### src/rtl/mod_reduce_seq.sv
// rtl/mod_reduce_seq.sv - bit-serial restoring product-mod-modulus reducer (optional quotient: MOD_REDUCE_QUOT_EN)
module mod_reduce_seq #(
    parameter int RADIX = 78,
    parameter int MOD_W = 80
) (
    input  logic                 clk,
    input  logic                 rst,
    input  logic                 in_valid,
    output logic                 in_ready,
    input  logic [2*RADIX+1:0]   prod,
    input  logic [MOD_W-1:0]     modulus,
    output logic                 out_valid,
    input  logic                 out_ready,
    output logic [MOD_W-1:0]     rem,
    output logic                 err
`ifdef MOD_REDUCE_QUOT_EN
    ,
    output logic [2*RADIX+1:0]   quot
`endif
);

    localparam int PW = 2*RADIX + 2;
    localparam int CW = $clog2(PW + 1);
    localparam logic [CW-1:0] CNT_LOAD = CW'(PW);
    localparam logic [CW-1:0] CNT_ONE  = CW'(1);

    typedef enum logic [1:0] {
        ST_IDLE = 2'd0,
        ST_RUN  = 2'd1,
        ST_DONE = 2'd2
    } state_t;

    state_t             r_state;
    state_t             w_state_next;

    logic [PW-1:0]      r_p;
    logic [MOD_W-1:0]   r_m;
    // The partial remainder is always below M before each shift, so the
    // top bit of the MOD_W+1-bit R is identically zero and is not stored.
    logic [MOD_W-1:0]   r_r;
    logic [CW-1:0]      r_cnt;
    logic [MOD_W-1:0]   r_rem;
    logic               r_err;

    logic               w_accept;
    logic               w_mod_zero;
    logic               w_last;
    logic [MOD_W:0]     w_t;
    logic               w_ge;
    logic [MOD_W-1:0]   w_r_next;

    assign w_accept   = in_valid & in_ready;
    assign w_mod_zero = (modulus == '0);
    assign w_last     = (r_cnt == CNT_ONE);

    // One restoring step: shift the next product bit into the remainder
    // and subtract M when it fits. The difference fits in MOD_W bits.
    assign w_t      = {r_r, r_p[PW-1]};
    assign w_ge     = (w_t >= {1'b0, r_m});
    assign w_r_next = w_ge ? (w_t[MOD_W-1:0] - r_m) : w_t[MOD_W-1:0];

    assign rem = r_rem;
    assign err = r_err;

    // State register; reset forces IDLE immediately.
    always_ff @(posedge clk or posedge rst) begin
        if (rst) begin
            r_state <= ST_IDLE;
        end else begin
            r_state <= w_state_next;
        end
    end

    // Next-state logic and handshake outputs decoded from the state.
    always_comb begin
        w_state_next = r_state;
        in_ready     = 1'b0;
        out_valid    = 1'b0;
        case (r_state)
            ST_IDLE: begin
                in_ready = 1'b1;
                if (in_valid) begin
                    w_state_next = w_mod_zero ? ST_DONE : ST_RUN;
                end
            end
            ST_RUN: begin
                if (w_last) begin
                    w_state_next = ST_DONE;
                end
            end
            ST_DONE: begin
                out_valid = 1'b1;
                if (out_ready) begin
                    w_state_next = ST_IDLE;
                end
            end
            default: begin
                w_state_next = ST_IDLE;
            end
        endcase
    end

    // Operand capture on accept, one shift-subtract per RUN cycle, and the
    // result registers that hold the published remainder and error flag.
    always_ff @(posedge clk or posedge rst) begin
        if (rst) begin
            r_p   <= '0;
            r_m   <= '0;
            r_r   <= '0;
            r_cnt <= '0;
            r_rem <= '0;
            r_err <= 1'b0;
        end else if (w_accept) begin
            r_p   <= prod;
            r_m   <= modulus;
            r_r   <= '0;
            r_cnt <= CNT_LOAD;
            if (w_mod_zero) begin
                r_rem <= '0;
                r_err <= 1'b1;
            end
        end else if (r_state == ST_RUN) begin
            r_r   <= w_r_next;
            r_p   <= {r_p[PW-2:0], 1'b0};
            r_cnt <= r_cnt - CNT_ONE;
            if (w_last) begin
                r_rem <= w_r_next;
                r_err <= 1'b0;
            end
        end
    end

`ifdef MOD_REDUCE_QUOT_EN
    logic [PW-1:0] r_quot;

    assign quot = r_quot;

    // Quotient collects one compare outcome per RUN cycle, MSB first.
    always_ff @(posedge clk or posedge rst) begin
        if (rst) begin
            r_quot <= '0;
        end else if (w_accept) begin
            r_quot <= '0;
        end else if (r_state == ST_RUN) begin
            r_quot <= {r_quot[PW-2:0], w_ge};
        end
    end
`endif

endmodule

### config.mk
export PLATFORM = asap7
export DESIGN_NAME = mod_reduce_seq
export DESIGN_NICKNAME = d
export VERILOG_FILES = /design/src/rtl/mod_reduce_seq.sv
export SDC_FILE = /design/constraint.sdc
export NUM_CORES = 1
export LEC_CHECK = 0
export BUFFER_PORTS_ARGS = -buffer_cell BUFx4_ASAP7_75t_R
export CAP_MARGIN = 0
export CORE_MARGIN = 1
export CORE_UTILIZATION = 60
export CORNER = BC
export DETAILED_ROUTE_END_ITERATION = 6
export GPL_TIMING_DRIVEN = 0
export PLACE_DENSITY = 0.83
export SKIP_CTS_REPAIR_TIMING = 1
export SLEW_MARGIN = 20
export SYNTH_ARGS = -nofsm -noshare
export SYNTH_HDL_FRONTEND = slang
export SYNTH_SLANG_ARGS = --single-unit
### constraint.sdc
# times in ps, capacitances in fF
create_clock -name clk -period 1757 [get_ports clk]
set_clock_uncertainty 20 [all_clocks]
set_input_delay 87.85 -clock clk [delete_from_list [all_inputs] [get_ports clk]]
set_output_delay 87.85 -clock clk [all_outputs]
set_load 1 [all_outputs]
### asap7_excerpts/config.mk
# Some lines of asap7/config.mk
# A value set with ?= is a default, which the design's own settings replace.
export DONT_USE_CELLS          = *x1p*_ASAP7* *xp*_ASAP7*
export DONT_USE_CELLS          += SDF* ICG*
export IO_PLACER_H             ?= M4
export IO_PLACER_V             ?= M5
export MIN_ROUTING_LAYER       ?= M2
export MIN_CLK_ROUTING_LAYER   ?= M4
export MAX_ROUTING_LAYER       ?= M7
### asap7_excerpts/tech.lef
# Some lines of asap7/lef/asap7_tech_1x_201209.lef
LAYER M2
  TYPE ROUTING ;
  DIRECTION HORIZONTAL ;
  WIDTH 0.018 ;
  PITCH 0.045 0.036 ;
END M2
LAYER M3
  TYPE ROUTING ;
  DIRECTION VERTICAL ;
  PITCH 0.036 ;
  WIDTH 0.018 ;
END M3
LAYER M4
  TYPE ROUTING ;
  DIRECTION HORIZONTAL ;
  PITCH 0.048 ;
  WIDTH 0.024 ;
END M4
LAYER M5
  TYPE ROUTING ;
  DIRECTION VERTICAL ;
  PITCH 0.048 ;
  WIDTH 0.024 ;
END M5
LAYER M6
  TYPE ROUTING ;
  DIRECTION HORIZONTAL ;
  PITCH 0.064 ;
  WIDTH 0.032 ;
END M6
LAYER M7
  TYPE ROUTING ;
  DIRECTION VERTICAL ;
  PITCH 0.064 ;
  WIDTH 0.032 ;
  TYPE ROUTING ;
  DIRECTION VERTICAL ;
END M7
# Some lines of asap7/lef/asap7sc7p5t_28_R_1x_220121a.lef
SITE asap7sc7p5t
  CLASS CORE ;
  SIZE 0.054 BY 0.270 ;
END asap7sc7p5t
### asap7_excerpts/setRC.tcl
# Some lines of asap7/setRC.tcl
# Resistance in kohm and capacitance in fF, per um of wire. Final timing uses extracted values instead.
set_layer_rc -layer M2 -resistance 4.62311E-02 -capacitance 1.84542E-01
set_layer_rc -layer M3 -resistance 3.63251E-02 -capacitance 1.53955E-01
set_layer_rc -layer M4 -resistance 2.03083E-02 -capacitance 1.89434E-01
set_layer_rc -layer M5 -resistance 1.93005E-02 -capacitance 1.71593E-01
set_layer_rc -layer M6 -resistance 1.18619E-02 -capacitance 1.76146E-01
set_layer_rc -layer M7 -resistance 1.25311E-02 -capacitance 1.47030E-01
set_wire_rc -signal -resistance 3.23151E-02 -capacitance 1.73323E-01
set_wire_rc -clock -resistance 5.13971E-02 -capacitance 1.44549E-01
### asap7_excerpts/cells.lib
/* Parts of the Liberty data used for synthesis and timing (excerpt, values as in the source).
   Cells: for some kinds of gate, the type with the most total area after synthesis of the first
   run. It also covers part of the worst setup path after layout of the first run. Some of that
   path's arcs have their delay table, with only the index points near the path's slews and loads.
   Further tables are examples, with their first few index points only. Units and nominal
   conditions, the same in each file, are given once. Other cells, attributes and tables are
   omitted. */
/* asap7/lib/NLDM/asap7sc7p5t_AO_RVT_FF_nldm_211120.lib.gz */
library (asap7sc7p5t_AO_RVT_FF_nldm_211120) {
  delay_model : table_lookup;
  capacitive_load_unit (1,ff);
  leakage_power_unit : "1pW";
  time_unit : "1ps";
  voltage_unit : "1V";
  nom_temperature : 0;
  nom_voltage : 0.77;
  operating_conditions (PVT_0P77V_0C) {
    process : 1;
    temperature : 0;
    voltage : 0.77;
  }
  lu_table_template (delay_template_7x7_x1) {
    variable_1 : input_net_transition;
    variable_2 : total_output_net_capacitance;
  }
  cell (AO31x2_ASAP7_75t_R) {
    area : 0.23328;
    pin (Y) {
      direction : output;
      function : "(A1 * A2 * A3) + (B)";
      timing () {
        related_pin : "A2";
        timing_sense : positive_unate;
        timing_type : combinational;
        cell_rise (delay_template_7x7_x1) {
          index_1 ("40, 80");
          index_2 ("1.44, 2.88, 5.76");
          values ( \
            "21.4422, 24.0438, 28.4983", \
            "25.5048, 28.1472, 32.6413" \
          );
        }
      }
    }
    pin (A1) {
      direction : input;
      capacitance : 1.23661;
    }
    pin (A2) {
      direction : input;
      capacitance : 1.15767;
    }
    pin (A3) {
      direction : input;
      capacitance : 1.1476;
    }
    pin (B) {
      direction : input;
      capacitance : 0.995971;
    }
  }
  cell (AO32x1_ASAP7_75t_R) {
    area : 0.11664;
    leakage_power () {
      value : 81.0493;
    }
    pin (Y) {
      direction : output;
      function : "(A1 * A2 * A3) + (B1 * B2)";
    }
    pin (A1) {
      direction : input;
      capacitance : 0.555933;
    }
    pin (A2) {
      direction : input;
      capacitance : 0.469737;
    }
    pin (A3) {
      direction : input;
      capacitance : 0.517448;
    }
    pin (B1) {
      direction : input;
      capacitance : 0.485909;
    }
    pin (B2) {
      direction : input;
      capacitance : 0.443089;
    }
  }
}
/* asap7/lib/NLDM/asap7sc7p5t_INVBUF_RVT_FF_nldm_220122.lib.gz */
library (asap7sc7p5t_INVBUF_RVT_FF_nldm_211120) {
  lu_table_template (delay_template_7x7_x1) {
    variable_1 : input_net_transition;
    variable_2 : total_output_net_capacitance;
  }
  cell (BUFx4_ASAP7_75t_R) {
    area : 0.10206;
    pin (Y) {
      direction : output;
      function : "A";
      timing () {
        related_pin : "A";
        timing_sense : positive_unate;
        timing_type : combinational;
        cell_fall (delay_template_7x7_x1) {
          index_1 ("5, 10");
          index_2 ("2.88, 5.76");
          values ( \
            "18.9473, 21.5124", \
            "20.4529, 23.065" \
          );
        }
      }
    }
    pin (A) {
      direction : input;
      capacitance : 0.581966;
    }
  }
  cell (INVx1_ASAP7_75t_R) {
    area : 0.04374;
    leakage_power () {
      value : 32.6162;
    }
    pin (Y) {
      direction : output;
      function : "!A";
    }
    pin (A) {
      direction : input;
      capacitance : 0.683716;
    }
  }
}
/* asap7/lib/NLDM/asap7sc7p5t_SIMPLE_RVT_FF_nldm_211120.lib.gz */
library (asap7sc7p5t_SIMPLE_RVT_FF_nldm_250407) {
  lu_table_template (delay_template_7x7) {
    variable_1 : input_net_transition;
    variable_2 : total_output_net_capacitance;
  }
  cell (AND2x2_ASAP7_75t_R) {
    area : 0.08748;
    cell_leakage_power : 91.3895;
    leakage_power () {
      value : 91.3895;
    }
    pin (Y) {
      direction : output;
      function : "(A * B)";
    }
    pin (A) {
      direction : input;
      capacitance : 0.565527;
    }
    pin (B) {
      direction : input;
      capacitance : 0.577011;
    }
  }
  cell (AND3x1_ASAP7_75t_R) {
    area : 0.08748;
    pin (Y) {
      direction : output;
      function : "(A * B * C)";
      timing () {
        related_pin : "C";
        timing_sense : positive_unate;
        timing_type : combinational;
        cell_rise (delay_template_7x7) {
          index_1 ("10, 20, 40");
          index_2 ("1.44, 2.88");
          values ( \
            "20.4043, 24.8589", \
            "21.6116, 26.0782", \
            "23.4116, 27.9541" \
          );
        }
      }
    }
    pin (A) {
      direction : input;
      capacitance : 0.653322;
    }
    pin (B) {
      direction : input;
      capacitance : 0.612447;
    }
    pin (C) {
      direction : input;
      capacitance : 0.645417;
    }
  }
  cell (OR5x1_ASAP7_75t_R) {
    area : 0.11664;
    pin (Y) {
      direction : output;
      function : "(A) + (B) + (C) + (D) + (E)";
      timing () {
        related_pin : "E";
        timing_sense : positive_unate;
        timing_type : combinational;
        cell_fall (delay_template_7x7) {
          index_1 ("20, 40");
          index_2 ("1.44, 2.88, 5.76");
          values ( \
            "36.968, 42.1233, 50.6051", \
            "39.3605, 44.5211, 53.0345" \
          );
        }
      }
    }
    pin (A) {
      direction : input;
      capacitance : 0.56734;
    }
    pin (B) {
      direction : input;
      capacitance : 0.522478;
    }
    pin (C) {
      direction : input;
      capacitance : 0.520474;
    }
    pin (D) {
      direction : input;
      capacitance : 0.52088;
    }
    pin (E) {
      direction : input;
      capacitance : 0.561649;
    }
  }
  cell (XNOR2x2_ASAP7_75t_R) {
    area : 0.16038;
    cell_leakage_power : 154.365;
    leakage_power () {
      value : 154.365;
    }
    pin (Y) {
      direction : output;
      function : "(A * B) + (!A * !B)";
    }
    pin (A) {
      direction : input;
      capacitance : 1.08224;
    }
    pin (B) {
      direction : input;
      capacitance : 1.01434;
    }
  }
}
/* asap7/lib/NLDM/asap7sc7p5t_SEQ_RVT_FF_nldm_220123.lib */
library (asap7sc7p5t_SEQ_RVT_FF_nldm_220123) {
  power_lut_template (passive_power_template_7x1) {
    variable_1 : input_transition_time;
  }
  cell (DFFASRHQNx1_ASAP7_75t_R) {
    area : 0.37908;
    leakage_power () {
      value : 190.671;
    }
    pin (QN) {
      direction : output;
      function : "IQN";
    }
    pin (CLK) {
      direction : input;
      capacitance : 0.503152;
      internal_power () {
        when : "(!D * !RESETN * !SETN * !QN)";
        rise_power (passive_power_template_7x1) {
          index_1 ("5, 10");
          values ( \
            "0.3345, 0.32966" \
          );
        }
      }
    }
    pin (D) {
      direction : input;
      capacitance : 0.623429;
    }
    pin (RESETN) {
      direction : input;
      capacitance : 0.802909;
    }
    pin (SETN) {
      direction : input;
      capacitance : 1.16446;
    }
    ff (IQN,IQNN) {
      clear : "!SETN";
      clocked_on : "CLK";
      next_state : "!D";
      preset : "!RESETN";
    }
  }
}
**The excerpt's cells in the synthesized netlist of the first run**

Instances and area:

| cell type | number | area (um^2) |
|---|---|---|
| DFFASRHQNx1 | 409 | 155.044 |
| AO32x1 | 314 | 36.625 |
| XNOR2x2 | 168 | 26.944 |
| AND2x2 | 231 | 20.208 |
| INVx1 | 393 | 17.190 |
| AND3x1 | 85 | 7.436 |
| AO31x2 | 13 | 3.033 |
| OR5x1 | 11 | 1.283 |
| other types (39) | 1259 | 129.733 |
| total | 2883 | 397.495 |

**Slew, load and delay along the final worst setup path of the first run**

Loads are pin plus wire capacitance. Wire resistance can move a delay away from a plain table lookup.

- Kind: input-to-reg
- Input arrival: 87.8 ps

Arcs:

| cell type | arc | transitions | wire delay to the input (ps) | input transition (ps) | output load (fF) | cell delay (ps) | output arrival (ps) |
|---|---|---|---|---|---|---|---|
| BUFx4 | A to Y | fall to fall | 0.1 | 0.3 | 1.54 | 16.3 | 104.3 |
| OR4x1 | D to Y | fall to fall | 0.1 | 7.6 | 4.71 | 37.9 | 142.3 |
| OR5x1 | E to Y | fall to fall | 1.5 | 32.0 | 3.06 | 43.7 | 187.5 |
| OR4x1 | D to Y | fall to fall | 1.0 | 24.7 | 0.92 | 29.1 | 217.7 |
| OR4x1 | D to Y | fall to fall | 0.1 | 11.0 | 0.86 | 27.0 | 244.7 |
| INVx1 | A to Y | fall to rise | 0.1 | 10.7 | 4.69 | 17.3 | 262.1 |
| AND3x1 | C to Y | rise to rise | 0.6 | 31.1 | 2.05 | 24.4 | 287.1 |
| OA21x2 | A2 to Y | rise to rise | 0.2 | 17.4 | 4.86 | 23.6 | 310.9 |
| BUFx2 | A to Y | rise to rise | 1.2 | 20.5 | 8.77 | 27.0 | 339.1 |
| BUFx2 | A to Y | rise to rise | 0.5 | 30.7 | 15.82 | 37.3 | 376.9 |
| BUFx2 | A to Y | rise to rise | 2.6 | 54.2 | 17.12 | 41.3 | 420.7 |
| AO31x2 | A2 to Y | rise to rise | 7.8 | 62.8 | 0.78 | 22.5 | 451.1 |

- Arrival time: 451.2 ps
- Data required time: 1796.2 ps
- Path slack: 1345.0 ps

==> results of run 1 <==
## sequential cells by signal (all words and copies together) (netlist names)
register  cells
r_state       2
rem          80
err           1
r_p         158
r_m          80
r_r          80
r_cnt         8
## layout make-up
type | count | share of cell area [%]
Clock inverter | 11 | 0.312
Clock buffer | 30 | 1.76
Tie cell | 409 | 3.82
Sequential cell | 409 | 33.1
Multi-Input combinational cell | 1909 | 45.3
Inverter | 393 | 3.68
Tap cell | 238 | 1.48
Buffer | 171 | 2.81
Timing Repair Buffer | 334 | 7.70
## power groups by stage
stage          combinational (mW)  clock (mW)  sequential, mW
6_report                   0.0403       0.270           0.213
5_1_grt                    0.0421       0.279           0.213
4_1_cts                    0.0395       0.270           0.213
3_5_place_dp               0.0394           0           0.219
3_3_place_gp               0.0364           0           0.224
2_1_floorplan              0.0141           0           0.223
## cells by family after synthesis
logic type	Yosys count	synth area share, %
AO/OA/AOI/OAI	1006	28.7
XOR/XNOR	209	8.54
other	1	0.0110
AND/OR/NAND/NOR	677	15.5
flip-flops	409	39.0
buffers and inverters	564	7.63
adder cells (fa/ha/maj)	17	0.580
## critical path, delay by kind of cell
family | cells | cell delay (ps)
buf+inv | 5 | 139
simple gates | 5 | 162
compound gates | 2 | 46
## per-layer routing
layer | up-vias | track usage [%] | routed length, um
M2 | 17800 | 37.9 | 3220
M1 | 11400 | - | -
M7 | - | 0.197 | 15
M5 | 12 | 5.60 | 639
M4 | 481 | 7.98 | 2170
M3 | 3637 | 34.4 | 5450
M6 | 2 | 0 | 11
## path summary, 6_finish.rpt
kind	to	cells after the start
worst min register to register	rem[0]	1
worst max register to register	rem[62]	12
max in group asynchronous	r_m[16]	6
min in group asynchronous	rem[59]	3
worst min-delay path	r_m[22]	2
worst max-delay path	rem[52]	12
## layout by cell type (no fill, tap or decap), types with 13 or more instances in the layout
cell type    instances
AO22x1              37
OR3x1               38
OAI21x1             24
AO32x1             314
AND4x1              44
AOI211x1            18
BUFx2              152
XNOR2x2            168
MAJx2               16
XOR2x2              13
AND3x1              85
AND2x2             231
OR4x1               22
AO221x1             34
INVx1              392
OR2x2               75
AO31x2              13
NOR2x1              21
TIEHIx1            409
AOI21x1             49
DFFASRHQNx1        409
XNOR2x1             28
BUFx4              324
OA211x2             51
BUFx16f             29
NAND2x1            124
AO21x1             286
OA21x2             136
==> impl_metrics.env, run 1 <==
export IMPL_wl_per_cell_um=2.95
export IMPL_grt_use_total_pct=17.4
export IMPL_drtAntennaViolNets=0
export IMPL_drive_gt1_share_pct=34.8
export IMPL_reg2reg_setup_slack_ps=1346
export IMPL_io_pins=325
export IMPL_dr_first_iter_drc_count=965
export IMPL_cts_sinks=409
export IMPL_cts_buffers=23
export IMPL_max_freq_mhz=2430
export IMPL_ys_seq_elements=409
export IMPL_fin_util_pct=71.0
export IMPL_cpPeakStageDelay_ps=44
export IMPL_postPlaceCellArea_um2=458
export IMPL_max_slew_margin_rel_pct=68.5
export IMPL_tightest_slew_ps=101
export IMPL_synth_ff_type="DFFASRHQNx1"
export IMPL_yosysTopAreaCell="DFFASRHQNx1"
export IMPL_clockBufferDepth=3
export IMPL_core_um2=659
export IMPL_route_detailed_drc=0
export IMPL_dp_hpwl_um=9110
export IMPL_finalSetupViolations=0
export IMPL_crit_required_ps=1796
export IMPL_yosys_warnings=1
export IMPL_synth_most_common_cell="DFFASRHQNx1"
export IMPL_max_cap_viol_count=0
export IMPL_fin_area_um2=468
export IMPL_cp_startpoint="modulus[25]"
export IMPL_vias=33300
export IMPL_tritoncts="done"
export IMPL_path_max_fanout=10
export IMPL_netlist_instances=2883
export IMPL_p_int_mw=0.370
export IMPL_pwr_share_comb_pct=7.7
export IMPL_synth_top_area_share_pct=39.0
export IMPL_clkTransAtPathRegs_ps=15
export IMPL_dp_cells=3862
export IMPL_firstDrtPassIters=5
export IMPL_layout_nets=3893
export IMPL_power_mw=0.523
export IMPL_grt_overflow_total=0
export IMPL_fin_setup_tns_ps=0
export IMPL_diodes=0
export IMPL_grt_setup_unrepaired="no"
export IMPL_htreeDepth=1
export IMPL_cellPowerDensity_mw_per_mm2=1120
export IMPL_rows=95
export IMPL_maxSlewViolCount=0
export IMPL_port_buffers=324
export IMPL_synth_area_leaders="DFFASRHQNx1 (39%), AO32x1 (9.2%), XNOR2x2 (6.8%)"
export IMPL_p_switching_mw=0.153
export IMPL_ir_drop_v=0.00138
export IMPL_die_h_um=27.7
export IMPL_power_frac_seq_pct=40.7
export IMPL_hold_violations=0
export IMPL_multiInputGateArea_um2=212
export IMPL_dieArea_um2=769
export IMPL_power_leakage_nw=296
export IMPL_p_clk_share_pct=51.6
export IMPL_grt_max_degree=51
export IMPL_nFillCells=3272
export IMPL_path_cells="BUFx4 -> OR4x1 -> OR5x1 -> OR4x1 -> OR4x1 -> INVx1 -> AND3x1 -> OA21x2 -> BUFx2 -> BUFx2 -> BUFx2 -> AO31x2"
export IMPL_fin_cells=3904
export IMPL_min_delay_start="modulus[22]"
export IMPL_start_util_pct=60.3
export IMPL_period_needed_ps=412
export IMPL_fin_ws_ps=1345
export IMPL_pre_cts_ws_ps=1278
export IMPL_crit_type="primary input to flip-flop"
export IMPL_status="finished clean"
export IMPL_die_x_um=27.7
export IMPL_finalWirelength_um=11500
export IMPL_cp_end_kind="flip-flop"
export IMPL_r2r_start="r_r[49]"
export IMPL_seqCellArea_um2=155
export IMPL_root_buffer="BUFx8"
export IMPL_hp_class="primary input to flip-flop"
export IMPL_power_switching_share_pct=29.2
export IMPL_area_delta_synth_final_pct=17.7
export IMPL_holdWs_ps=4.41
export IMPL_synth_cell_types=47
export IMPL_avgSynthCellArea_um2=0.138
export IMPL_synth_common_cells="DFFASRHQNx1 (409), INVx1 (393), AO32x1 (314)"
export IMPL_netlist_area_um2=397
export IMPL_async_reset_ff_share_pct=100
export IMPL_yosysSeqAreaShare_pct=39.0
export IMPL_grt_pass1_vias=29600
export IMPL_cp_arrival_ps=451
export IMPL_place_congestion=0.685
export IMPL_crit_slowest_cell="OR5x1"
export IMPL_startpoint_type="primary input"
export IMPL_clkLatencyLatePin_ps=83
export IMPL_period_share_pct=23.4
export IMPL_grt_pass1_wl_um=16900
export IMPL_vias_per_cell=8.54
Power figures use the tool's default switching activity.
==> run 2: changes to the inputs <==
==> constraint.sdc (replaced) <==
# times in ps, capacitances in fF
create_clock -name clk -period 430 [get_ports clk]
set_clock_uncertainty 20 [all_clocks]
set_input_delay 21.5 -clock clk [delete_from_list [all_inputs] [get_ports clk]]
set_output_delay 21.5 -clock clk [all_outputs]
set_load 1 [all_outputs]
==> impl_metrics.env, run 2 (same netlist as run 1, synthesis figures left out) <==
export IMPL_diodes=0
export IMPL_status="finished with violations"
export IMPL_dr_first_iter_drc_count=1335
export IMPL_grt_use_total_pct=17.3
export IMPL_max_freq_mhz=2450
export IMPL_vias_per_cell=8.48
export IMPL_cp_arrival_ps=447
export IMPL_crit_type="flip-flop to flip-flop"
export IMPL_reg2reg_setup_slack_ps=22
export IMPL_dp_cells=3856
export IMPL_cts_sinks=409
export IMPL_max_slew_margin_rel_pct=9.10
export IMPL_htreeDepth=1
export IMPL_maxSlewViolCount=0
export IMPL_cts_buffers=23
export IMPL_crit_required_ps=469
export IMPL_period_needed_ps=408
export IMPL_layout_common_cells="BUFx2 (932), DFFASRHQNx1 (409), TIEHIx1 (409), INVx1 (392), BUFx4 (324)"
export IMPL_dieArea_um2=769
export IMPL_holdWs_ps=-48.9
export IMPL_hold_violations=124
export IMPL_cellPowerDensity_mw_per_mm2=4380
export IMPL_die_h_um=27.7
export IMPL_grt_max_degree=124
export IMPL_fin_cells=4682
export IMPL_place_congestion=0.699
export IMPL_largest_register_ff_count=158
export IMPL_io_pins=325
export IMPL_regMostFlops="r_p"
export IMPL_cp_end_kind="flip-flop"
export IMPL_port_buffers=324
export IMPL_layout_nets=4670
export IMPL_tightest_slew_ps=291
export IMPL_root_buffer="BUFx8"
export IMPL_grt_pass1_wl_um=16800
export IMPL_finalWirelength_um=14300
export IMPL_grt_setup_unrepaired="no"
export IMPL_fin_setup_tns_ps=0
export IMPL_grt_overflow_total=0
export IMPL_vias=39700
export IMPL_violations="negative hold slack"
export IMPL_route_detailed_drc=0
export IMPL_core_um2=659
export IMPL_drive_gt1_share_pct=46.2
export IMPL_path_max_fanout=10
export IMPL_tritoncts="done"
export IMPL_firstDrtPassIters=6
export IMPL_rows=95
export IMPL_grt_pass1_vias=29600
export IMPL_start_util_pct=60.3
export IMPL_period_share_pct=94.9
export IMPL_die_x_um=27.7
export IMPL_clockBufferDepth=3
export IMPL_startpoint_type="flip-flop"
export IMPL_clkLatencyLatePin_ps=83
export IMPL_fin_util_pct=79.6
export IMPL_hp_class="primary input to flip-flop"
export IMPL_dp_hpwl_um=9040
export IMPL_wl_per_cell_um=3.05
export IMPL_power_leakage_nw=340
export IMPL_ir_drop_v=0.00388
export IMPL_drtAntennaViolNets=0
export IMPL_area_delta_synth_final_pct=32.0
export IMPL_layout_commonest_cell="BUFx2"
export IMPL_max_cap_viol_count=0
export IMPL_finalSetupViolations=0
export IMPL_clkTransAtPathRegs_ps=21
run 2: cell types whose count changed in the layout (fill, tap and decap cells not counted), sizes merged:
cell,change
BUF,+777
CKINVDC,+1
run 2: report_power, final:
part	leakage, nW	total, mW	switching [mW]	internal [mW]
logic	286	0.259	0.118	0.140
clock network	9.55	1.17	0.585	0.581
registers	43.5	0.870	0	0.870
total	340	2.30	0.704	1.59
run 2: area by class of cell:
cell class                 count  area [um^2]
inverter                     393         17.3
timing repair buffer        1111         92.0
multi-input combinational   1909          212
clock buffer                  30         8.35
fill                        2573          135
buffer                       171         13.2
sequential                   409          155
clock inverter                12         2.00
tap                          238         6.94
tie                          409         17.9
run 2: path summary, 6_finish.rpt:
kind | startpoint | to | cells after the start
worst max-delay path | r_r[1] | r_r[8] | 13
worst min-delay path | prod[46] | r_p[46] | 3
worst max register to register | r_r[1] | r_r[8] | 13
worst min register to register | rem[48] | rem[48] | 1
max in group asynchronous | rst | r_m[60] | 9
min in group asynchronous | rst | r_r[11] | 8
run 2: worst max-delay path: stages (launching register included):
cell         delay, ps
DFFASRHQNx1         55
INVx1               25
OA222x2             30
AO21x1              17
AO32x1              33
AOI21x1             18
AO21x1              29
OA221x2             34
NAND2x1             16
BUFx4f              24
BUFx4f              21
AND2x2              18
XNOR2x1             18
AO32x1              23
run 2: layer usage:
layer / vias up / wire (um) / track usage (%)
M7: - / 0 / 0
M6: 2 / 13 / 0
M5: 22 / 906 / 5.18
M4: 908 / 2780 / 6.97
M3: 5548 / 7080 / 34.9
M2: 20200 / 3480 / 38.3
M1: 13000 / - / -
run 2: through the flow:
stage | worst slack [ps] | instance area [um^2] | total power [mW]
3_5_place_dp | 22.1 | 457 | 1.05
5_1_grt | 16.9 | 525 | 2.32
6_report | 22.1 | 525 | 2.30
2_1_floorplan | 75.7 | 415 | 0.956
4_1_cts | 28.7 | 467 | 2.17
3_3_place_gp | 9.53 | 455 | 1.05
